File: config.mk
export PLATFORM = ihp-sg13g2
export DESIGN_NAME = gfx256_read_arbiter
export DESIGN_NICKNAME = d
export VERILOG_FILES = /design/src/rtl/gfx256_pkg.sv /design/src/rtl/gfx256_rr_pick.sv /design/src/rtl/gfx256_read_arbiter.sv
export SDC_FILE = /design/constraint.sdc
export NUM_CORES = 1
export LEC_CHECK = 0
export ABC_AREA = 1
export BUFFER_PORTS_ARGS = -buffer_cell sg13g2_buf_4
export CORE_UTILIZATION = 48
export CTS_CLUSTER_DIAMETER = 200
export DETAILED_ROUTE_END_ITERATION = 10
export PLACE_DENSITY = 0.82
export SETUP_SLACK_MARGIN = 0.05
export SYNTH_ARGS = -nofsm -noshare
export SYNTH_HDL_FRONTEND = slang
export SYNTH_SLANG_ARGS = --single-unit
File: constraint.sdc
create_clock -name clk_i -period 1.9 [get_ports clk_i]
set_clock_uncertainty 0.1 [all_clocks]
set_input_delay 0.285 -clock clk_i [delete_from_list [all_inputs] [get_ports clk_i]]
set_output_delay 0.285 -clock clk_i [all_outputs]
set_load 0.03 [all_outputs]
File: src/rtl/gfx256_pkg.sv
// Shared types and the round-robin search used by the gfx256 read arbiter.
package gfx256_pkg;

    typedef enum logic [1:0] {
        ST_IDLE = 2'd0,
        ST_BUS  = 2'd1,
        ST_DONE = 2'd2
    } arb_state_t;

    localparam int          RR_MAX    = 32;
    localparam int          RR_IW     = 5;
    localparam logic [31:0] SEL_RESET = 32'hFFFF_FFFF;

    // First requester at or after (last+1) mod n, wrapping; returns last when none is pending.
    function automatic int unsigned rr_next(input logic [RR_MAX-1:0] req,
                                            input int unsigned       last,
                                            input int unsigned       n);
        int unsigned idx;
        logic        found;
        rr_next = last;
        found   = 1'b0;
        for (int unsigned k = 1; k <= RR_MAX; k++) begin
            if (!found && (k <= n)) begin
                idx = last + k;
                if (idx >= n) begin
                    idx = idx - n;
                end
                if (req[idx[RR_IW-1:0]]) begin
                    rr_next = idx;
                    found   = 1'b1;
                end
            end
        end
    endfunction

endpackage

File: src/rtl/gfx256_rr_pick.sv
// Combinational round-robin winner finder over NREQ request lines.
module gfx256_rr_pick
    import gfx256_pkg::*;
#(
    parameter int NREQ = 3,
    parameter int GW   = 2
) (
    input  logic [NREQ-1:0] req,
    input  logic [GW-1:0]   last,
    output logic            valid,
    output logic [GW-1:0]   winner
);

    logic [RR_MAX-1:0] req_ext;

    always_comb begin
        req_ext             = '0;
        req_ext[NREQ-1:0]   = req;
        valid               = |req;
        winner              = GW'(rr_next(req_ext, 32'(last), $unsigned(NREQ)));
    end

endmodule

File: src/rtl/gfx256_read_arbiter.sv
// Round-robin arbiter sharing one wishbone reader between the texture, blender and depth units.
module gfx256_read_arbiter
    import gfx256_pkg::*;
#(
    parameter int MDW  = 256,
    parameter int NREQ = 3
) (
    input  logic              clk_i,
    input  logic              rst_i,
    input  logic [NREQ-1:0]   req_i,
    input  logic [32*NREQ-1:0] addr_i,
    input  logic [32*NREQ-1:0] sel_i,
    output logic [NREQ-1:0]   ack_o,
    output logic [MDW-1:0]    data_o,
    output logic [NREQ-1:0]   busy_o,
    input  logic              wbm_busy_i,
    output logic              m_request_o,
    output logic [31:0]       m_addr_o,
    output logic [31:0]       m_sel_o,
    input  logic              m_ack_i,
    input  logic [MDW-1:0]    m_data_i
);

    localparam int            GW         = (NREQ > 1) ? $clog2(NREQ) : 1;
    localparam logic [GW-1:0] LAST_RESET = GW'(NREQ - 1);

    arb_state_t      state;
    arb_state_t      state_nxt;
    logic [GW-1:0]   grant;
    logic [GW-1:0]   last_grant;
    logic [GW-1:0]   pick;
    logic            pick_valid;
    logic            start;
    logic            finish;
    logic [NREQ-1:0] ack_onehot;

    gfx256_rr_pick #(
        .NREQ (NREQ),
        .GW   (GW)
    ) u_pick (
        .req    (req_i),
        .last   (last_grant),
        .valid  (pick_valid),
        .winner (pick)
    );

    always_ff @(posedge clk_i) begin
        if (rst_i) begin
            state <= ST_IDLE;
        end else begin
            state <= state_nxt;
        end
    end

    // DONE is a one-cycle gap so a requester still holding req_i after its ack is not re-granted.
    always_comb begin
        state_nxt = ST_IDLE;
        start     = 1'b0;
        finish    = 1'b0;
        case (state)
            ST_IDLE: begin
                if (pick_valid && !wbm_busy_i) begin
                    start     = 1'b1;
                    state_nxt = ST_BUS;
                end
            end
            ST_BUS: begin
                if (m_ack_i) begin
                    finish    = 1'b1;
                    state_nxt = ST_DONE;
                end else begin
                    state_nxt = ST_BUS;
                end
            end
            ST_DONE: state_nxt = ST_IDLE;
            default: state_nxt = ST_IDLE;
        endcase
    end

    assign ack_onehot = NREQ'(1) << grant;

    always_ff @(posedge clk_i) begin
        if (rst_i) begin
            m_request_o <= 1'b0;
            m_addr_o    <= '0;
            m_sel_o     <= SEL_RESET;
            ack_o       <= '0;
            data_o      <= '0;
            grant       <= '0;
            last_grant  <= LAST_RESET;
        end else begin
            ack_o <= '0;
            if (start) begin
                grant       <= pick;
                m_request_o <= 1'b1;
                m_addr_o    <= addr_i[32*int'(pick) +: 32];
                m_sel_o     <= sel_i[32*int'(pick) +: 32];
            end
            if (finish) begin
                data_o      <= m_data_i;
                ack_o       <= ack_onehot;
                m_request_o <= 1'b0;
                last_grant  <= grant;
            end
        end
    end

    always_comb begin
        for (int i = 0; i < NREQ; i++) begin
            busy_o[i] = (state != ST_IDLE) && (grant != GW'(i));
        end
    end

    ack_onehot0_a: assert property (@(posedge clk_i) disable iff (rst_i) $onehot0(ack_o));

endmodule

# == Word level (Yosys, flattened, before mapping) ==
# Index checks and enable logic that the tools add are counted.
# totals
regBits,330
latchBits,0
ramBits,0
romBits,0
memories,0
# op_classes
addsub,6
mul,0
n_div,0
n_lt_le_gt_ge,6
n_eq_ne,3
n_shift,3
mux,26
n_bitwise,1
reduce_logical,11
# op_table
op,count
96-bit by 8-bit variable part select with 32-bit output,2
"32-bit by 2-bit >= comparator with 1-bit output, second input constant",3
5-bit 2-to-1 mux,5
"5-bit by 6-bit less-than comparator with 1-bit output, second input constant",3
1-bit binary-select mux with 5-bit select,3
2-bit 2-to-1 mux,6
"3-bit by 2-bit subtractor with 4-bit output, second input constant",3
1-bit 2-to-1 mux,11
"2-bit by 2-bit adder with 3-bit output, second input constant",2
1-bit logical AND,4
2-bit one-hot mux with 2 select lines,1
2-bit nonzero test,2
2-bit OR reduction,2
"2-bit by 1-bit adder with 3-bit output, second input constant",1
3-bit OR reduction,1
"1-bit by 2-bit << shifter with 3-bit output, first input constant",1
"2-bit by 1-bit == test with 1-bit output, second input constant",1
2-bit zero test,1
"2-bit by 1-bit != test with 1-bit output, second input constant",1
"2-bit != test, second input constant",1
1-bit zero test,1
1-bit inverter,1

# == Logic depth before layout (Yosys ltp) ==
# Gate-level depths: netlist of the first run.
# logic_depth
ltp_word,17
mapped_depth,14

# == Modules after synthesis ==
# Synthesis of the first run repeated with hierarchy kept, for this count alone.
# unflattened
cells_unflattened,1811
hier_area_um2,29821.5
# modules_own_cells
mod,instances,cells_per_inst,area_each_um2,seq_area_each_um2
gfx256_read_arbiter,1,1789,29627.3,16166.3
gfx256_rr_pick,1,22,194.1,0.0

# == Worst setup path before layout of the first run ==
# Ideal clock, no wire load.
# synth_timing
kind,register to register
from,register last_grant[1]
to,register m_sel_o[24]
setup_ns,0.118
arrival_ns,1.086
t_required_ns,1.682
setup_slack_ns,0.596
stages_incl_launch_ff,15
period_less_slack_ns,1.304
path_cell_list,dfrbpq_1 > xnor2_1 > nand2_2 > nand2_1 > nand2_2 > nand2_2 > buf_8 > nand2_2 > nor2_2 > buf_8 > buf_8 > nand2_2 > nand2_1 > nand2_1 > nand2_1
# synth_between
elab_chain_len,11
# synth_rtl
element,line_no,source
"start, declared",gfx256_read_arbiter.sv:30,logic [GW-1:0] last_grant;
"start signal, assigned",gfx256_read_arbiter.sv:103,last_grant <= grant;
2-bit by 1-bit adder with 3-bit output / 2-bit by 2-bit adder with 3-bit output (equally long branches),gfx256_pkg.sv:24,idx = last + k;
32-bit by 2-bit >= comparator with 1-bit output / 3-bit by 2-bit subtractor with 4-bit output (equally long branches),"gfx256_pkg.sv:25, gfx256_pkg.sv:26",
5-bit 2-to-1 mux,gfx256_pkg.sv:25,if (idx >= n) begin
1-bit binary-select mux with 5-bit select / 5-bit 2-to-1 mux (equally long branches),"gfx256_pkg.sv:28, gfx256_pkg.sv:23",
1-bit 2-to-1 mux (not written as such) / 1-bit binary-select mux with 5-bit select (equally long branches),gfx256_pkg.sv:28,if (req[idx[RR_IW-1:0]]) begin
2-bit 2-to-1 mux / 1-bit 2-to-1 mux (equally long branches),gfx256_pkg.sv:28,
2-bit 2-to-1 mux,gfx256_pkg.sv:28,
2-bit 2-to-1 mux,gfx256_pkg.sv:23,if (!found && (k <= n)) begin
2-bit 2-to-1 mux,gfx256_pkg.sv:28,
2-bit 2-to-1 mux (*),gfx256_pkg.sv:23,
96-bit by 8-bit variable part select with 32-bit output (*),gfx256_read_arbiter.sv:97,m_sel_o <= sel_i[32*int'(pick) +: 32];
"end signal, assigned",gfx256_read_arbiter.sv:97,
"end, declared",gfx256_read_arbiter.sv:19,"output logic [31:0] m_sel_o,"
# Mark *: on every way between the ends. The rest lies on a longest branch, timed or not. The select of a mux whose other input is x is not followed.
# A chain may end at the register's enable or synchronous reset.

# == Worst setup path in the final report of the first run ==
# layout_timing
from,register last_grant[1]
to,register m_addr_o[11]
# layout_between
elab_chain_len,11
# layout_rtl
element,line_no,source
2-bit by 1-bit adder with 3-bit output / 2-bit by 2-bit adder with 3-bit output (equally long branches),gfx256_pkg.sv:24,
32-bit by 2-bit >= comparator with 1-bit output / 3-bit by 2-bit subtractor with 4-bit output (equally long branches),"gfx256_pkg.sv:25, gfx256_pkg.sv:26",
5-bit 2-to-1 mux,gfx256_pkg.sv:25,
1-bit binary-select mux with 5-bit select / 5-bit 2-to-1 mux (equally long branches),"gfx256_pkg.sv:28, gfx256_pkg.sv:23",
1-bit 2-to-1 mux (not written as such) / 1-bit binary-select mux with 5-bit select (equally long branches),gfx256_pkg.sv:28,
2-bit 2-to-1 mux / 1-bit 2-to-1 mux (equally long branches),gfx256_pkg.sv:28,
2-bit 2-to-1 mux,gfx256_pkg.sv:28,
2-bit 2-to-1 mux,gfx256_pkg.sv:23,
2-bit 2-to-1 mux,gfx256_pkg.sv:28,
2-bit 2-to-1 mux (*),gfx256_pkg.sv:23,
96-bit by 8-bit variable part select with 32-bit output (*),gfx256_read_arbiter.sv:96,m_addr_o <= addr_i[32*int'(pick) +: 32];
"end signal, assigned",gfx256_read_arbiter.sv:96,
"end, declared",gfx256_read_arbiter.sv:18,"output logic [31:0] m_addr_o,"
# Marked as above.

==> key figures, run 1 <==
Run status
  • Status: complete, no violations

Timing
  • Hold Fails Final Rpt: 0
  • Minimum hold slack: 35.5 ps
  • Max Clock Freq: 561 MHz
  • Slew HR: 84.3%
  • RSZ-0062 raised after global routing: no
  • Setup TNS: 0 ps
  • Worst slew pin tran: 393 ps
  • Max-fanout violation count: 0
  • Fin crit period: 1780 ps
  • # setup viols final: 0
  • Period utilization: 93.9%
  • Final Max Tran Viols: 0

Synthesis
  • Instance count of the mapped netlist: 1773
  • Syn. warnings: 1
  • Synth top cells by count: nand2_1, dfrbpq_1, inv_1
  • Predominant post-synthesis flop cell: dfrbpq_1
  • Post-Syn Area: 27500 um2
  • Synth top area cells: dfrbpq_1, nand2_1, o21ai_1, inv_1, a21oi_1
  • Most frequent cell after synthesis: nand2_1
  • Seq cells post-synth: 330
  • Synth Area per Inst: 15.5 um2
  • Post-synth top area share: 58.8%
  • Post-synthesis sequential area ratio: 58.8%
  • Synth cell types: 24
  • Yosys top cell by area: dfrbpq_1

Global routing
  • First-pass GRT wire length: 135000 um
  • Antenna violations before repair: 0
  • Largest net degree at the start of global routing: 9
  • Via count of the first global-routing pass: 16000
  • Global route total overflow: 0
  • Total track usage: 16.1%

Worst setup path
  • R2R Setup Slk: 120 ps
  • Crit start category: flip-flop
  • CP Buf/Inv Count: 2
  • RR Startpoint: last_grant[1]
  • CP required: 1990 ps
  • Critical Path Sink Type: flip-flop
  • Reg2reg end: m_addr_o[11]
  • Critical path's top delay family: simple AND/OR/NAND/NOR gates
  • Worst-path cell chain: xnor2_1 -> nand2_2 -> nand2_1 -> nand2_2 -> nand2_2 -> nand2_2 -> nor2_2 -> buf_1 -> buf_2 -> a21oi_1 -> a21oi_1
  • Crit Path Class: flip-flop to flip-flop
  • CP max stage delay: 230 ps
  • Critical path's slowest cell: dfrbpq_1
  • Crit path max fanout: 8
  • FF-to-FF path depth: 11
  • WP data arrival: 1880 ps
  • Most used cell along the critical path: nand2_2

Cells and area
  • FILL cells: 2224
  • Fraction of layout cells with a size suffix above 1: 29.6%
  • Core Util, Final: 79.3%
  • Post-route cell area: 44300 um2
  • Inserted Diodes: 0
  • Area growth syn-to-layout: 61.3%
  • Nets: 3479

Die
  • # rows: 62
  • # IOs: 782
  • Well Taps: 0
  • Core area: 55900 um2
  • Die Area: 75200 um2
  • Die Y: 274 um
  • Die W: 274 um
  • Starting Density: 49.1%

Clocking
  • Clock latency on the worst-skew pair: 320 ps
  • Max Root-Sink Buffers: 3
  • Root Buffer: buf_8
  • Cts bufs inserted: 51
  • CTS tree: done
  • Clock Sink Count: 330
  • H-tree depth: 3
  • Clock transition at the registers of the reported paths: 30 ps

Detailed routing
  • Vias per inst: 5.34
  • DR iter-0 viols: 1161
  • Post-route DRC: 0
  • Initial DRT Pass Iterations: 5
  • Detailed Route WL: 96600 um
  • Avg WL per Cell: 31.9 um
  • Post-route ant nets: 0
  • DR vias: 16200

Pwr
  • Static leakage: 1.16 uW
  • Pwr per Cell Area: 417 nW/um2
  • Final Power: 18500 uW
  • Max VDD drop: 11900 uV

Run
  • Max Cap Violations: 0

Place
  • # port buffers: 781
  • Post-DP HPWL: 82400 um
  • Placement Cell Area: 41600 um2
  • Final Wtd Congestion: 0.666

Hold path
  • Worst Hold End: data_o[216]
  • Hold Crit Depth: 3
  • Worst min-delay path category: input port to flip-flop
  • Hold Startpoint: m_data_i[216]
-- through the flow --
| step | setup slack (ps) | cells |
|---|---|---|
| floorplan | 596 | 2102 |
| global placement | 176 | 2951 |
| detailed placement | 89.5 | 2952 |
| CTS | 117 | 3010 |
| global route | 38.3 | 3029 |
| finish | 117 | 3029 |
-- layout make-up --
cell class	instances	area (um2)	share of cell area (%)
Clock buffer	58	2430	5.50
Inverter	329	1790	4.05
Multi-Input combinational cell	1001	8370	18.9
Sequential cell	330	16200	36.5
Tie cell	330	2400	5.40
Timing Repair Buffer	981	13200	29.7
-- how the worst max path moves through the flow --
stage                    to  slack, ps           from  cells after the start
2_1_floorplan   m_sel_o[24]        600  last_grant[1]                     14
3_3_place_gp    m_sel_o[16]        180       req_i[2]                      8
3_5_place_dp   m_addr_o[11]         90       req_i[2]                     10
4_1_cts        m_addr_o[11]        120  last_grant[1]                     11
5_1_grt         m_sel_o[17]         40  last_grant[1]                     13
6_report       m_addr_o[11]        120  last_grant[1]                     11
-- tightest hold or removal path: stages --
cell and delay, ps:
buf_4 60, inv_1 30, o21ai_1 50
-- registers in the layout, indices dropped and copies added, names as in the netlist --
| signal | count |
|---|---|
| m_sel_o | 32 |
| last_grant | 2 |
| data_o | 256 |
| ack_o | 3 |
| grant | 2 |
| state | 2 |
| m_addr_o | 32 |
| m_request_o | 1 |
-- power by group --
group          internal, uW  total [uW]  switching (uW)
Combinational          1100        2370            1270
Sequential             9780        9930             143
Clock                  4070        6170            2100
-- cells by family (layout without fill, tap and decap cells) --
logic type	Yosys count	count (layout)	share of synthesized area [%]
flip-flops	330	330	58.8
other	1	330	0.0264
XOR/XNOR	1	1	0.0528
AND/OR/NAND/NOR	603	603	17.3
buffers and inverters	441	1368	10.7
AO/OA/AOI/OAI	397	397	13.1
-- layout by cell type, fill, tap and decap left out, drive strengths merged --
cell	count
dlygate4sd3	17
nor2	6
nand2	426
inv	329
o21ai	291
buf	1022
nor2b	1
a22oi	1
nand2b	65
and3	2
a21oi	105
nand3	97
tiehi	330
nor3	5
xnor2	1
dfrbpq	330
nor4	1
-- layer usage --
| metal | up-vias | global-route usage [%] | routed length [um] |
|---|---|---|---|
| Metal1 | 7935 | - | - |
| Metal2 | 7583 | 40.1 | 48100 |
| Metal3 | 646 | 25.3 | 42200 |
| Metal4 | 2 | 0.656 | 6280 |
| Metal5 | - | 0 | 20 |
-- what timing repair did --
action / in CTS / in global routing
endpoints found under the hold margin: 0 / 17
endpoints found under the setup margin: 0 / 26
gates resized for setup: 0 / 3
setup buffers: 0 / 2
hold buffers: 0 / 17
Power figures use the tool's default switching activity.
==> inputs of run 2 (changes only) <==
--- a/config.mk
+++ b/config.mk
@@ -6,11 +6,11 @@
 export NUM_CORES = 1
 export LEC_CHECK = 0
 export ABC_AREA = 1
-export BUFFER_PORTS_ARGS = -buffer_cell sg13g2_buf_4
 export CORE_UTILIZATION = 48
 export CTS_CLUSTER_DIAMETER = 200
 export DETAILED_ROUTE_END_ITERATION = 10
-export PLACE_DENSITY = 0.82
+export DONT_BUFFER_PORTS = 1
+export PLACE_DENSITY = 0.66
 export SETUP_SLACK_MARGIN = 0.05
 export SYNTH_ARGS = -nofsm -noshare
 export SYNTH_HDL_FRONTEND = slang
==> key figures, run 2 (synthesized netlist as in run 1, its figures left out) <==
Run status
  • Status: complete, no violations

Detailed routing
  • Post-route DRC: 0 (unchanged)
  • Post-route ant nets: 0 (unchanged)
  • Initial DRT Pass Iterations: 5 (unchanged)
  • DR iter-0 viols: 1093 (-5.9%)
  • DR vias: 14500 (-10%)
  • Detailed Route WL: 85700 um (-11%)
  • Avg WL per Cell: 34.2 um (+7.2%)
  • Vias per inst: 5.78 (+8.3%)

Cells and area
  • FILL cells: 2537 (+14%)
  • Inserted Diodes: 0 (unchanged)
  • FF+latch area: 16200 um2 (unchanged)
  • Most flop-heavy register: data_o
  • Fraction of layout cells with a size suffix above 1: 3.83% (-26 points)
  • Multi-input gate area: 8380 um2 (+0.13%)
  • Area growth syn-to-layout: 35.1%
  • Largest regs: data_o: 256 flops, m_addr_o: 32 flops, m_sel_o: 32 flops
  • Commonest cells after routing, fill and taps aside: nand2_1, dfrbpq_1, tiehi
  • Max reg flops: 256 (unchanged)
  • Commonest non-fill, non-tap cell in the layout: nand2_1
  • Nets: 2955 (-15%)

Clocking
  • Root Buffer: buf_8
  • Max Root-Sink Buffers: 3 (unchanged)
  • Clock transition at the registers of the reported paths: 30 ps (about the same)
  • Cts bufs inserted: 51 (unchanged)
  • CTS tree: done
  • Clock Sink Count: 330 (unchanged)
  • Clock latency on the worst-skew pair: 320 ps (about the same)
  • H-tree depth: 3 (unchanged)

Pwr
  • Max VDD drop: 6890 uV (-42%)
  • Static leakage: 1.47 uW (+27%)
  • Final Power: 17900 uW (-3.0%)
  • Pwr per Cell Area: 483 nW/um2 (+16%)

Timing
  • Worst slew pin tran: 485 ps (+92.5 ps)
  • Max-fanout violation count: 0 (unchanged)
  • Hold Fails Final Rpt: 0 (unchanged)
  • Setup TNS: 0 ps (unchanged)
  • Final Max Tran Viols: 0 (unchanged)
  • # setup viols final: 0 (unchanged)
  • RSZ-0062 raised after global routing: no
  • Slew HR: 80.7% (-3.7 points)
  • Max Clock Freq: 583 MHz (+4.0%)
  • Period utilization: 90.3% (-3.6 points)
  • Fin crit period: 1710 ps (-68.5 ps)

Worst setup path
  • Critical path's slowest cell: dfrbpq_1
  • Crit Path Class: flip-flop to flip-flop
  • Most used cell along the critical path: nand2_2
  • Critical Path Sink Type: flip-flop
  • CP max stage delay: 230 ps (about the same)
  • Critical path's top delay family: simple AND/OR/NAND/NOR gates
  • Worst-path cell chain: xnor2_1 -> nand2_2 -> nand2_1 -> nand2_2 -> nand2_2 -> nand2_2 -> buf_2 -> buf_1 -> buf_1 -> nand2b_1 -> nand3_1 -> a21oi_1
  • Crit path max fanout: 8 (unchanged)
  • CP Buf/Inv Count: 3 (+1)
  • WP data arrival: 1810 ps (-70 ps)
  • CP required: 1990 ps (about the same)
  • Crit start category: flip-flop

Die
  • Core area: 55900 um2 (unchanged)
  • Die W: 274 um (unchanged)
  • # IOs: 782 (unchanged)
  • Die Area: 75200 um2 (unchanged)
  • Well Taps: 0 (unchanged)
  • Starting Density: 49.1% (unchanged)
  • Die Y: 274 um (unchanged)
  • # rows: 62 (unchanged)

Place
  • Final Wtd Congestion: 0.640 (-3.9%)
  • # port buffers: 0 (-100%)
  • Post-DP HPWL: 64200 um (-22%)

Global routing
  • Global route total overflow: 0 (unchanged)
  • Via count of the first global-routing pass: 14300 (-10%)
  • Antenna violations before repair: 0 (unchanged)
  • Largest net degree at the start of global routing: 29 (+20)
  • Total track usage: 14.3% (-1.9 points)
  • First-pass GRT wire length: 122000 um (-10%)

Run
  • Max Cap Violations: 0 (unchanged)

Hold path
  • Worst min-delay path category: input port to flip-flop
[run 2: cell types whose count changed in the layout (fill, tap and decap cells not counted), moves of 14 or more]
cell and change:
dlygate4sd3_1 +259, buf_2 -14, buf_4 -788, buf_1 +19
[run 2: path summary, 6_finish.rpt]
path | start | to | slack (ps) | depth (start not counted)
setup / recovery | last_grant[1] | m_addr_o[10] | 190 | 12
hold / removal | addr_i[67] | m_addr_o[3] | 30 | 2
setup reg to reg | last_grant[1] | m_addr_o[10] | 190 | 12
hold reg to reg | grant[1] | ack_o[1] | 240 | 1
[run 2: layout make-up]
class	count	area share [%]
multi-input cells	1001	22.6
flip-flops and latches	330	43.5
tie cells	330	6.45
clock buffers	58	6.56
inverters	329	4.83
repair buffers	457	16.0
[run 2: repair_timing]
item	4_1_cts	5_1_grt
hold buffers	272	4
gates resized for setup	0	2
setup endpoints to repair	0	6
endpoints found under the hold margin	298	4
setup buffers	0	2
[run 2: routing by layer]
layer   track usage (%)  routed length (um)
Metal2             35.1               42300
Metal3             22.5               38000
Metal4            0.803                5260
Metal5           0.0408                 126
[run 2: power breakdown]
part | switching (uW) | internal, uW | total [uW]
clock | 2100 | 4070 | 6170
sequential | 529 | 9790 | 10300
combinational | 785 | 642 | 1430
total | 3410 | 14500 | 17900
[run 2: metrics by stage]
stage | area [um2] | worst slack, ps | hold WS (ps) | cells | utilization (%)
finish | 37100 | 185 | 27.0 | 2505 | 66.4
CTS | 37000 | 101 | 1.07 | 2494 | 66.1
global placement | 30100 | 260 | 233 | 2164 | 53.8
floorplan | 29900 | 596 | 178 | 2102 | -
detailed placement | 30100 | 185 | 241 | 2164 | 53.8
global route | 37100 | 51.1 | 1.65 | 2505 | 66.4
